`src/rtl/spi_sram_ctrl.sv`:
```
// spi_sram_ctrl: SPI mode-0 master that turns single CPU load/store requests
// into serial-SRAM READ/WRITE frames, with an optional WRMR after reset.
`timescale 1ns/1ps
module spi_sram_ctrl #(
  parameter int ADDR_W    = 24,
  parameter int CLK_DIV   = 2,
  parameter int INIT_MODE = 1
) (
  input  logic              clk,
  input  logic              reset,
  input  logic              req_valid,
  output logic              req_ready,
  input  logic              req_we,
  input  logic [1:0]        req_size,
  input  logic [ADDR_W-1:0] req_addr,
  input  logic [31:0]       req_wdata,
  output logic              rsp_valid,
  output logic [31:0]       rsp_rdata,
  output logic              busy,
  output logic              sclk,
  output logic              sram_ce,
  output logic              si,
  input  logic              so
);
  // Longest frame: command + address + one word of data, MSB-aligned.
  localparam int FRAME_W = 8 + ADDR_W + 32;
  localparam int CNT_W   = (CLK_DIV > 1) ? $clog2(CLK_DIV) : 1;
  localparam int BIT_W   = $clog2(FRAME_W + 1);
  localparam logic [CNT_W-1:0] CNT_LAST = CNT_W'(CLK_DIV - 1);

  typedef enum logic [2:0] {
    RESET_INIT = 3'd0,
    IDLE       = 3'd1,
    CS_SETUP   = 3'd2,
    SHIFT      = 3'd3,
    CS_HOLD    = 3'd4,
    DONE       = 3'd5
  } state_t;

  localparam state_t RESET_STATE = (INIT_MODE != 0) ? RESET_INIT : IDLE;

  // Byte 0 goes out first, so the little-endian word is byte-reversed.
  function automatic logic [31:0] bswap32(input logic [31:0] w);
    return {w[7:0], w[15:8], w[23:16], w[31:24]};
  endfunction

  // Received bytes arrive byte0-first; rebuild a zero-extended LE value.
  function automatic logic [31:0] order_rx(input logic [31:0] rx, input logic [2:0] nb);
    logic [31:0] r;
    case (nb)
      3'd1:    r = {24'h000000, rx[7:0]};
      3'd2:    r = {16'h0000, rx[7:0], rx[15:8]};
      default: r = bswap32(rx);
    endcase
    return r;
  endfunction

  state_t             state_q, state_d;
  logic [CNT_W-1:0]   cnt_q, cnt_d;
  logic [BIT_W-1:0]   bits_q, bits_d;
  logic [FRAME_W-1:0] shreg_q, shreg_d;
  logic [31:0]        rx_q, rx_d;
  logic [2:0]         nbytes_q, nbytes_d;
  logic               we_q, we_d;
  logic               init_q, init_d;
  logic               sclk_q, sclk_d;
  logic               ce_q, ce_d;
  logic               si_q, si_d;
  logic               ready_q, ready_d;
  logic               rsp_valid_q, rsp_valid_d;
  logic [31:0]        rdata_q, rdata_d;
  logic               busy_q, busy_d;
  logic [2:0]         nb_s;

  // Decode the request size into a byte count (10 and 11 both mean word).
  always_comb begin
    case (req_size)
      2'b00:   nb_s = 3'd1;
      2'b01:   nb_s = 3'd2;
      default: nb_s = 3'd4;
    endcase
  end

  // Next-state and next-output logic; every output is the flop of its _d.
  always_comb begin
    state_d     = state_q;
    cnt_d       = cnt_q;
    bits_d      = bits_q;
    shreg_d     = shreg_q;
    rx_d        = rx_q;
    nbytes_d    = nbytes_q;
    we_d        = we_q;
    init_d      = init_q;
    sclk_d      = sclk_q;
    ce_d        = ce_q;
    si_d        = si_q;
    ready_d     = 1'b0;
    rsp_valid_d = 1'b0;
    rdata_d     = rdata_q;
    busy_d      = busy_q;
    case (state_q)
      RESET_INIT: begin
        shreg_d = {16'h0140, {(FRAME_W-16){1'b0}}};
        bits_d  = BIT_W'(16);
        init_d  = 1'b1;
        we_d    = 1'b1;
        cnt_d   = CNT_W'(0);
        state_d = CS_SETUP;
        ce_d    = 1'b0;
        sclk_d  = 1'b0;
        si_d    = shreg_d[FRAME_W-1];
        busy_d  = 1'b1;
      end
      IDLE: begin
        ce_d   = 1'b1;
        sclk_d = 1'b0;
        busy_d = 1'b0;
        if (req_valid && ready_q) begin
          we_d     = req_we;
          nbytes_d = nb_s;
          init_d   = 1'b0;
          shreg_d  = {(req_we ? 8'h02 : 8'h03), req_addr,
                      (req_we ? bswap32(req_wdata) : 32'h00000000)};
          bits_d   = BIT_W'(8 + ADDR_W) + BIT_W'({nb_s, 3'b000});
          cnt_d    = CNT_W'(0);
          state_d  = CS_SETUP;
          ce_d     = 1'b0;
          si_d     = shreg_d[FRAME_W-1];
          busy_d   = 1'b1;
        end else begin
          ready_d  = 1'b1;
        end
      end
      CS_SETUP: begin
        if (cnt_q == CNT_LAST) begin
          cnt_d   = CNT_W'(0);
          state_d = SHIFT;
        end else begin
          cnt_d   = cnt_q + CNT_W'(1);
        end
      end
      SHIFT: begin
        if (cnt_q != CNT_LAST) begin
          cnt_d = cnt_q + CNT_W'(1);
        end else begin
          cnt_d = CNT_W'(0);
          if (!sclk_q) begin
            // Rising SCLK: SRAM data is sampled on this very clk edge.
            sclk_d = 1'b1;
            rx_d   = {rx_q[30:0], so};
          end else begin
            sclk_d = 1'b0;
            if (bits_q == BIT_W'(1)) begin
              state_d = CS_HOLD;
              si_d    = 1'b0;
            end else begin
              shreg_d = {shreg_q[FRAME_W-2:0], 1'b0};
              si_d    = shreg_q[FRAME_W-2];
              bits_d  = bits_q - BIT_W'(1);
            end
          end
        end
      end
      CS_HOLD: begin
        if (cnt_q == CNT_LAST) begin
          cnt_d       = CNT_W'(0);
          state_d     = DONE;
          ce_d        = 1'b1;
          rsp_valid_d = !init_q;
          if (!we_q && !init_q) begin
            rdata_d = order_rx(rx_q, nbytes_q);
          end else begin
            rdata_d = rdata_q;
          end
        end else begin
          cnt_d = cnt_q + CNT_W'(1);
        end
      end
      DONE: begin
        state_d = IDLE;
        init_d  = 1'b0;
        ready_d = 1'b1;
        busy_d  = 1'b0;
      end
      default: begin
        state_d = IDLE;
        ce_d    = 1'b1;
        sclk_d  = 1'b0;
        si_d    = 1'b0;
        busy_d  = 1'b0;
      end
    endcase
  end

  // State, datapath and output registers with asynchronous active-low reset.
  always_ff @(posedge clk or negedge reset) begin
    if (!reset) begin
      state_q     <= RESET_STATE;
      cnt_q       <= CNT_W'(0);
      bits_q      <= BIT_W'(0);
      shreg_q     <= {FRAME_W{1'b0}};
      rx_q        <= 32'h00000000;
      nbytes_q    <= 3'd0;
      we_q        <= 1'b0;
      init_q      <= 1'b0;
      sclk_q      <= 1'b0;
      ce_q        <= 1'b1;
      si_q        <= 1'b0;
      ready_q     <= 1'b0;
      rsp_valid_q <= 1'b0;
      rdata_q     <= 32'h00000000;
      busy_q      <= 1'b0;
    end else begin
      state_q     <= state_d;
      cnt_q       <= cnt_d;
      bits_q      <= bits_d;
      shreg_q     <= shreg_d;
      rx_q        <= rx_d;
      nbytes_q    <= nbytes_d;
      we_q        <= we_d;
      init_q      <= init_d;
      sclk_q      <= sclk_d;
      ce_q        <= ce_d;
      si_q        <= si_d;
      ready_q     <= ready_d;
      rsp_valid_q <= rsp_valid_d;
      rdata_q     <= rdata_d;
      busy_q      <= busy_d;
    end
  end

  assign req_ready = ready_q;
  assign rsp_valid = rsp_valid_q;
  assign rsp_rdata = rdata_q;
  assign busy      = busy_q;
  assign sclk      = sclk_q;
  assign sram_ce   = ce_q;
  assign si        = si_q;

endmodule

```
`config.mk`:
```
export PLATFORM = ihp-sg13g2
export DESIGN_NAME = spi_sram_ctrl
export DESIGN_NICKNAME = d
export VERILOG_FILES = /design/src/rtl/spi_sram_ctrl.sv
export SDC_FILE = /design/constraint.sdc
export NUM_CORES = 1
export LEC_CHECK = 0
export BUFFER_PORTS_ARGS = -buffer_cell sg13g2_buf_2
export CAP_MARGIN = 20
export CORE_AREA = 20 20 129 239
export DETAILED_ROUTE_END_ITERATION = 10
export DIE_AREA = 0 0 149 259
export PLACE_DENSITY_LB_ADDON = 0.25
export SLEW_MARGIN = 20
export SYNTH_ARGS = -nofsm -noshare
export SYNTH_HDL_FRONTEND = slang
export SYNTH_SLANG_ARGS = --single-unit
export TNS_END_PERCENT = 100
```
`constraint.sdc`:
```
create_clock -name clk -period 1.7 [get_ports clk]
set_clock_uncertainty 0.15 [all_clocks]
set_input_delay 0.085 -clock clk [delete_from_list [all_inputs] [get_ports clk]]
set_output_delay 0.085 -clock clk [all_outputs]
set_load 0.05 [all_outputs]
```
==> impl_metrics.tcl, run 1 <==
set metrics [dict create \
    finalMaxSlewViolations 0 \
    critPathMaxFanout 8 \
    gp_congestion 0.5459 \
    htreeDepth 5 \
    critPathArrivalTime_ps 1670 \
    antenna_cells 0 \
    ant_nets 0 \
    syn_inst 658 \
    violations "max-fanout violations" \
    drv_fanout 1 \
    io_pins 101 \
    antenna_found_initial 0 \
    core-area_um2 23370 \
    vias_per_cell 6.446 \
    grt_max_degree 17 \
    timing.rr.start "state_q[0]" \
    syn_area_um2 12620 \
    die-area_um2 38590 \
    yosysWarningCount 1 \
    drt_iter0_markers 423 \
    wire_per_inst_um 28.08 \
    worstPathRequired_ps 1780 \
    crit_path_end_kind "flip-flop" \
    routed_wl_um 26220 \
    clock.fmax_mhz 628.2 \
    hold_start "rsp_rdata[30]" \
    root_buffer "buf_8" \
    fillCellCount 995 \
    cp-startpoint "state_q[0]" \
    worstHoldPathType "flip-flop to flip-flop" \
    syn-num-nets 721 \
    nets 988 \
    worstMarginPinSlew_ps 325.5 \
    synth_seq_area_share_pct 57.86 \
    synthFlopType "dfrbpq_1" \
    hold_violations 0 \
    power_density_nw_per_um2 817.1 \
    fin_cells 934 \
    finalSetupViolations 0 \
    status "finished with violations" \
    clock_sinks 149 \
    cts_hold_buf 62 \
    area.growth.synth_to_final_pct 28.02 \
    fp.dieH_um 259 \
    firstDrtPassIters 4 \
    cts_tree "done" \
    preCtsSetupSlack_ps 142.7 \
    grt_pass1_wl_um 40500 \
    vias 6021 \
    setup_ws_ps 108.2 \
    post-route-drc-count 0 \
    synth-seq-cells 149 \
    setup-tns-final_ps 0 \
    seqCellArea_um2 7299 \
    power.total_mw 13.20 \
    portBuffers 100 \
    first_global_vias 5965 \
    crit_type "flip-flop to flip-flop" \
    rsz0062_at_grt "false" \
    drive_gt1_share_pct 19.06 \
    irDropWorstVdd_mv 8.357 \
    cap_viol_max_count 0 \
    cp-start-kind "flip-flop" \
    ys_types 32 \
    post_cts_resized 0 \
    cts_setup_buffers 0 \
    hpwl_um 19090 \
    finalCriticalPeriod_ps 1592 \
    max_slew_margin_pct 87.02 \
    grt-ovfl-total 0 \
    leakagePower_nw 593.8 \
    numCtsBuffers 49 \
    die_x_um 149 \
    period_share_pct 93.63 \
    grt.total_usage_pct 9.375 \
    taps 0 \
    start_util_pct 53.99 \
    finish.utilization_pct 69.12 \
    clock_latency_ps 360 \
    avgSynthCellArea_um2 19.18 \
    multi_input_comb_area_um2 4298 \
    cts_buffer_depth 3 \
    dp_cells 812 \
    cts.clk_slew.worst_paths_ps 30 \
    rows 57 \
]
[final timing paths]
check                                end  slack, ps  cells after the start
min in group asynchronous      bits_q[6]        310                      3
min                        rsp_rdata[30]        130                      2
min reg2reg                rsp_rdata[30]        130                      2
max in group asynchronous       rx_q[13]        660                      5
max reg2reg                  shreg_q[21]        110                      8
max                          shreg_q[21]        110                      8
[cell families (layout without fill, tap and decap cells)]
family                    after synthesis  in the layout  share of synthesized area (%)
AOI/OAI and AO/OA                     217            217                          17.21
and+or+nand+nor                       157            157                          10.28
DFF                                   149            149                          57.86
buffers and inverters                  89            365                          8.097
muxes                                  44             44                          6.328
xor gates and xnor gates                2              2                         0.2301
[metal layers]
layer / up-vias / global-route usage, % / routed length, um / part of all wire (%)
Metal3: 228 / 12.18 / 9903 / 38
Metal5: - / 0 / 24 / 0.092
Metal2: 2802 / 26.45 / 14620 / 56
Metal4: 2 / 0.6612 / 1680 / 6.4
Metal1: 2989 / - / - / -
[layout by cell type (no fill, tap or decap), types with 2 or more instances in the layout]
cell	n
nand3_1	8
nand2_1	93
nor2_1	16
nand2b_1	9
buf_8	36
a22oi_1	80
and2_1	4
a221oi_1	2
buf_2	116
nor2b_1	4
buf_16	16
buf_1	81
nand3b_1	4
mux2_1	44
nor3_1	8
a21o_1	12
inv_1	50
buf_4	4
or4_1	3
o21ai_1	105
dfrbpq_1	149
a21oi_1	17
xor2_1	2
dlygate4sd3_1	62
[synthesized netlist by cell type (2+ instances only)]
cell type,n,share of area (%)
dfrbpq_1,149,58
inv_1,39,1.7
nor2_1,16,0.92
buf_16,2,0.72
or4_1,3,0.35
nor3_1,8,0.58
xor2_1,2,0.23
nand3b_1,4,0.40
a22oi_1,80,6.9
a221oi_1,2,0.23
a21oi_1,17,1.2
o21ai_1,105,7.6
buf_2,16,1.2
mux2_1,44,6.3
buf_4,2,0.23
nand2b_1,9,0.65
nor2b_1,4,0.29
a21o_1,12,1.2
nand3_1,8,0.58
buf_8,20,3.7
nand2_1,93,5.3
buf_1,10,0.58
and2_1,4,0.29
[worst max-delay path, stage by stage, from the launching register on]
cell	delay (ps)
dfrbpq_1	250
nand3b_1	160
or4_1	250
nand4_1	80
buf_8	100
buf_1	170
buf_1	160
nand2_1	90
o21ai_1	50
[through the flow]
step / hold WS, ps / cell area [um^2]
6_report: 127.7 / 16160
5_1_grt: 123.9 / 16160
4_1_cts: 114.6 / 16160
3_5_place_dp: 124.8 / 13580
3_3_place_gp: 114.7 / 13580
2_1_floorplan: 32.01 / 12620
[power by group]
group | switching (mW) | internal, mW
registers | 0.433 | 5.84
clock network | 1.22 | 2.81
logic | 1.70 | 1.19
[registers in the layout, indices dropped and copies added, names as in the netlist]
register	flops
init_q	1
sram_ce	1
si	1
rsp_rdata	32
bits_q	7
rsp_valid	1
sclk	1
state_q	3
req_ready	1
we_q	1
cnt_q	1
rx_q	32
busy	1
nbytes_q	3
shreg_q	63
[final cells by class]
type,instances,share of cell area [%]
sequential,149,45.18
multi-input combinational,420,26.61
timing repair buffer,266,17.22
clock buffer,49,9.310
inverter,39,1.314
clock inverter,11,0.3706
No activity file was read; power rests on OpenSTA's default activity.
==> run 2, diff against run 1 <==
--- a/config.mk
+++ b/config.mk
@@ -7,9 +7,11 @@
 export LEC_CHECK = 0
 export BUFFER_PORTS_ARGS = -buffer_cell sg13g2_buf_2
 export CAP_MARGIN = 20
-export CORE_AREA = 20 20 129 239
+export CELL_PAD_IN_SITES_DETAIL_PLACEMENT = 0
+export CELL_PAD_IN_SITES_GLOBAL_PLACEMENT = 1
+export CORE_AREA = 20 20 137 256
 export DETAILED_ROUTE_END_ITERATION = 10
-export DIE_AREA = 0 0 149 259
+export DIE_AREA = 0 0 157 276
 export PLACE_DENSITY_LB_ADDON = 0.25
 export SLEW_MARGIN = 20
 export SYNTH_ARGS = -nofsm -noshare
==> run 2 against run 1 <==
The flow still finishes with violations (max-fanout violations). Routed wire length down 1.4%. Design area up 0.53%. Worst hold slack worse by 1.0 ps. Critical path depth down 1. Critical path type unchanged. Global-route usage down 1.3 points. Sequential power about the same. Final cell count up 0.86%. Sequential share of layout area down 0.24 points.
==> impl_metrics.tcl, run 2 (same netlist as run 1, synthesis figures left out) <==
set metrics [dict create \
    largest-register "shreg_q" \
    rows 61 \
    gp_congestion 0.5213 \
    htreeDepth 5 \
    fp.dieH_um 276 \
    die-area_um2 43330 \
    cts.clk_slew.worst_paths_ps 30 \
    slowest_delay_ps 400 \
    antenna_found_initial 0 \
    drv_fanout 1 \
    grt.total_usage_pct 8.038 \
    preCtsSetupSlack_ps 161.1 \
    cts_tree "done" \
    r2r_cells 7 \
    seqCellArea_um2 7299 \
    hpwl_um 19110 \
    holdPathStages 4 \
    die_x_um 157 \
    critPathArrivalTime_ps 1710 \
    rsz0062_at_grt "false" \
    grt_max_degree 17 \
    portBuffers 100 \
    worstPathRequired_ps 1810 \
    finalSetupViolations 0 \
    root_buffer "buf_8" \
    cts_setup_buffers 0 \
    nets 996 \
    firstDrtPassIters 4 \
    setup_ws_ps 92.79 \
    vias_per_cell 6.317 \
    crit_chain "nand2b_2, nor2_1, buf_1, nand2_1, nor3_1, dlygate4sd3_1, nand3b_1" \
    area.growth.synth_to_final_pct 28.70 \
    worstMarginPinSlew_ps 351.1 \
    clock_sinks 149 \
    grt-ovfl-total 0 \
    taps 0 \
    drive_gt1_share_pct 19.11 \
    largest_reg_flops 63 \
    cap_viol_max_count 0 \
    io_pins 101 \
    power.total_mw 13.24 \
    worstHoldPathType "input port to flip-flop" \
    start_util_pct 46.92 \
    status "finished with violations" \
    critPathSlowestCell "dlygate4sd3_1" \
    cp_num_buf_inv 2 \
    ant_nets 0 \
    finish.utilization_pct 60.39 \
    final_common_cell "dfrbpq_1" \
    drt_iter0_markers 294 \
    core-area_um2 26890 \
    numCtsBuffers 49 \
    dr_wl_metal3_um 9914 \
    wire_per_inst_um 27.45 \
    violations "max-fanout violations" \
    cp.depth 7 \
    crit_type "flip-flop to flip-flop" \
    crit_path_end_kind "flip-flop" \
    clock_latency_ps 370 \
    finalCriticalPeriod_ps 1607 \
    grt_pass1_wl_um 39700 \
    post_cts_resized 0 \
    cts_buffer_depth 3 \
    clock.fmax_mhz 622.2 \
    fillCellCount 1346 \
    antenna_cells 0 \
    max_slew_margin_pct 86.00 \
    multi_input_comb_area_um2 4298 \
    critPathTopFamily "simple AND/OR/NAND/NOR gates" \
    wl_metal4_um 1320 \
    period_share_pct 94.54 \
    post-route-drc-count 0 \
    irDropWorstVdd_mv 13.18 \
    critPathMaxFanout 7 \
    cp-start-kind "flip-flop" \
    finalMaxSlewViolations 0 \
    first_global_vias 5903 \
    power_density_nw_per_um2 815.5 \
    layout_common_cells "dfrbpq_1, buf_2, o21ai_1" \
    leakagePower_nw 794.1 \
    routed_wl_um 25860 \
    holdWs_ps 126.7 \
    hold_violations 0 \
    metal2Wirelength_um 14620 \
    vias 5951 \
    setup-tns-final_ps 0 \
]
[run 2: cell count changes in the layout (fill, tap and decap cells not counted)]
cell	before	now
dlygate4sd3_1	62	63
buf_8	36	37
buf_2	116	117
buf_1	81	86
[run 2: metal layers]
| metal | GRT usage, % | vias to the layer above | share of wire [%] |
|---|---|---|---|
| Metal3 | 10.47 | 174 | 38 |
| Metal5 | 0 | - | 0.0077 |
| Metal2 | 22.72 | 2765 | 57 |
| Metal4 | 0.2269 | 2 | 5.1 |
| Metal1 | - | 3010 | - |
[run 2: through the flow]
stage	area, um^2	instances
2_1_floorplan	12620	658
3_3_place_gp	13650	819
3_5_place_dp	13650	819
4_1_cts	16240	942
5_1_grt	16240	942
6_report	16240	942
[run 2: worst paths after layout]
path	from	endpoint	slack (ps)
max in group asynchronous	reset	rsp_rdata[18]	630
worst min-delay path	req_wdata[24]	shreg_q[0]	130
worst max register to register	state_q[1]	bits_q[3]	90
min in group asynchronous	reset	rx_q[9]	340
worst max-delay path	state_q[1]	bits_q[3]	90
worst min register to register	rsp_rdata[21]	rsp_rdata[21]	130
[run 2: power breakdown]
group	total [mW]	internal, mW	switching (mW)
registers	6.27	5.84	0.426
logic	2.95	1.24	1.71
clock network	4.03	2.81	1.22
total	13.2	9.89	3.36
[run 2: final cells by class]
type	instances	area share, %
Clock inverter	11	0.3687
Clock buffer	49	9.262
Timing Repair Buffer	274	17.65
Inverter	39	1.307
Sequential cell	149	44.94
Multi-Input combinational cell	420	26.47
[run 2: worst register-to-register path: stages, from the launching register on]
cell and delay (ps):
dfrbpq_1 220, nand2b_2 160, nor2_1 80, buf_1 140, nand2_1 170, nor3_1 110
dlygate4sd3_1 400, nand3b_1 70
[run 2: what timing repair did]
action	4_1_cts	5_1_grt
hold buffers	63	0
endpoints found under the setup margin	0	1
hold endpoints to repair	78	0
==> run 3, diff against run 2 <==
--- a/config.mk
+++ b/config.mk
@@ -12,7 +12,7 @@
 export CORE_AREA = 20 20 137 256
 export DETAILED_ROUTE_END_ITERATION = 10
 export DIE_AREA = 0 0 157 276
-export PLACE_DENSITY_LB_ADDON = 0.25
+export PLACE_DENSITY_LB_ADDON = 0.1
 export SLEW_MARGIN = 20
 export SYNTH_ARGS = -nofsm -noshare
 export SYNTH_HDL_FRONTEND = slang
==> run 3 against run 2 <==
The flow still finishes with violations (max-fanout violations). Clock-buffer cell count stayed put. Non-clock buffer count stayed put. Die area stayed put. Routed wire length is 4.2% higher. Worst hold slack hardly changed. Sequential power hardly changed. Total power is 0.43% higher.
==> impl_metrics.tcl, run 3 (same netlist as run 1, synthesis figures left out) <==
set metrics [dict create \
    grtUsagemetal2_pct 23.54 \
    antenna_found_initial 0 \
    worstMarginPinSlew_ps 357.4 \
    layout_common_cells "dfrbpq_1, buf_2, o21ai_1" \
    setup-tns-final_ps 0 \
    largest_reg_flops 63 \
    fin_cells 942 \
    clockPowerShare_pct 30.4 \
    gp_congestion 0.5316 \
    crit_path_end_kind "flip-flop" \
    clock.fmax_mhz 632.2 \
    status "finished with violations" \
    irDropWorstVdd_mv 9.049 \
    routed_wl_um 26960 \
    drv_fanout 1 \
    finalSetupViolations 0 \
    critPathTopFamily "buffers and inverters" \
    holdWs_ps 127.1 \
    cts_buffer_depth 3 \
    fp.dieH_um 276 \
    leakagePower_nw 792.4 \
    busiest_layer "Metal2" \
    violations "max-fanout violations" \
    setup_ws_ps 118.3 \
    worstHoldPathType "input port to asynchronous set/reset pin" \
    power.total_mw 13.30 \
    dr_wl_metal3_um 10100 \
    wl_metal4_um 1776 \
    metal4_usage_pct 0.7529 \
    critPathArrivalTime_ps 1680 \
    rsz0062_at_grt "false" \
    hold_violations 0 \
    first_global_vias 5888 \
    root_buffer "buf_8" \
    io_pins 101 \
    ant_nets 0 \
    crit_chain "buf_1, buf_1, nand2b_1, buf_1, a21oi_1, a221oi_1, mux2_1" \
    rows 61 \
    grtUsagemetal3_pct 10.99 \
    pwr-share-seq_pct 46.9 \
    cap_viol_max_count 0 \
    taps 0 \
    vias_per_cell 6.210 \
    cts_setup_buffers 0 \
    metal2Wirelength_um 15080 \
    grt_pass1_wl_um 41540 \
    start_util_pct 46.92 \
    finalMaxSlewViolations 0 \
    preCtsSetupSlack_ps 109.6 \
    drive_gt1_share_pct 19.21 \
    wire_per_inst_um 28.62 \
    crit_top_cell "buf_1" \
    power_density_nw_per_um2 818.9 \
    crit_type "flip-flop to flip-flop" \
    cp-start-kind "flip-flop" \
    cp_num_buf_inv 3 \
    period_share_pct 93.04 \
    final_common_cell "dfrbpq_1" \
    core-area_um2 26890 \
    worstPathRequired_ps 1790 \
    swShare_pct 25.83 \
    area.growth.synth_to_final_pct 28.71 \
    share_comb_of_total_power_pct 22.7 \
    grt.total_usage_pct 8.482 \
    cts.clk_slew.worst_paths_ps 30 \
    die-area_um2 43330 \
    largest-register "shreg_q" \
    portBuffers 100 \
    hpwl_um 20680 \
    numCtsBuffers 49 \
    vias 5850 \
    firstDrtPassIters 4 \
    nets 996 \
    fin_area_um2 16240 \
    fillCellCount 1361 \
    die_x_um 157 \
    max_slew_margin_pct 85.74 \
    grt_max_degree 17 \
    slowest_delay_ps 230 \
    finish.utilization_pct 60.39 \
    antenna_cells 0 \
    p_int_mw 9.865 \
    clock_latency_ps 360 \
    placed_area_um2 13650 \
    htreeDepth 5 \
    p_switching_mw 3.435 \
    grt-ovfl-total 0 \
    critPathSlowestCell "mux2_1" \
    finalCriticalPeriod_ps 1582 \
    drt_iter0_markers 323 \
    critPathMaxFanout 6 \
    cts_tree "done" \
    dp_cells 820 \
    clock_sinks 149 \
    post-route-drc-count 0 \
]
run 3: cell types whose count changed in the layout (fill, tap and decap cells not counted):
cell,delta
a21oi_1,-1
a21oi_2,+1
buf_1,+2
buf_2,-1
dlygate4sd3_1,-1
nor3_1,-1
nor3_2,+1
run 3: what timing repair did:
action / in CTS / in global routing
endpoints found under the setup margin: 0 / 4
endpoints found under the hold margin: 75 / 0
hold buffers: 62 / 0
gates resized for setup: 0 / 4
run 3: final timing paths:
kind / slack [ps] / cells after the start / from / end
min in group clk: 130 / 2 / rsp_rdata[18] / rsp_rdata[18]
max in group asynchronous: 630 / 5 / reset / rx_q[20]
setup reg to reg: 120 / 7 / state_q[2] / state_q[1]
hold reg to reg: 130 / 2 / rsp_rdata[18] / rsp_rdata[18]
hold / removal: 130 / 2 / reset / shreg_q[40]
setup / recovery: 120 / 7 / state_q[2] / state_q[1]
run 3: area by class of cell:
cell class / instances / area, um^2 / area share (%)
clock buffer: 49 / 1504 / 9.261
clock inverter: 11 / 59.88 / 0.3686
inverter: 39 / 212.3 / 1.307
multi-input combinational: 420 / 4311 / 26.54
sequential: 149 / 7299 / 44.94
timing repair buffer: 274 / 2856 / 17.58
run 3: metal layers:
metal   up-vias  share of wire, %
Metal1     3011                 -
Metal4        0               6.6
Metal5        -                 0
Metal2     2646                56
Metal3      193                37
run 3: power groups by stage:
stage / registers (mW) / clock network (mW) / logic [mW]
final: 6.24 / 4.04 / 3.02
after global routing: 6.30 / 4.25 / 3.34
after CTS: 6.24 / 4.08 / 3.02
after detailed placement: 6.28 / 0 / 2.92
after global placement: 6.26 / 0 / 2.86
after floorplan: 6.20 / 0 / 2.53
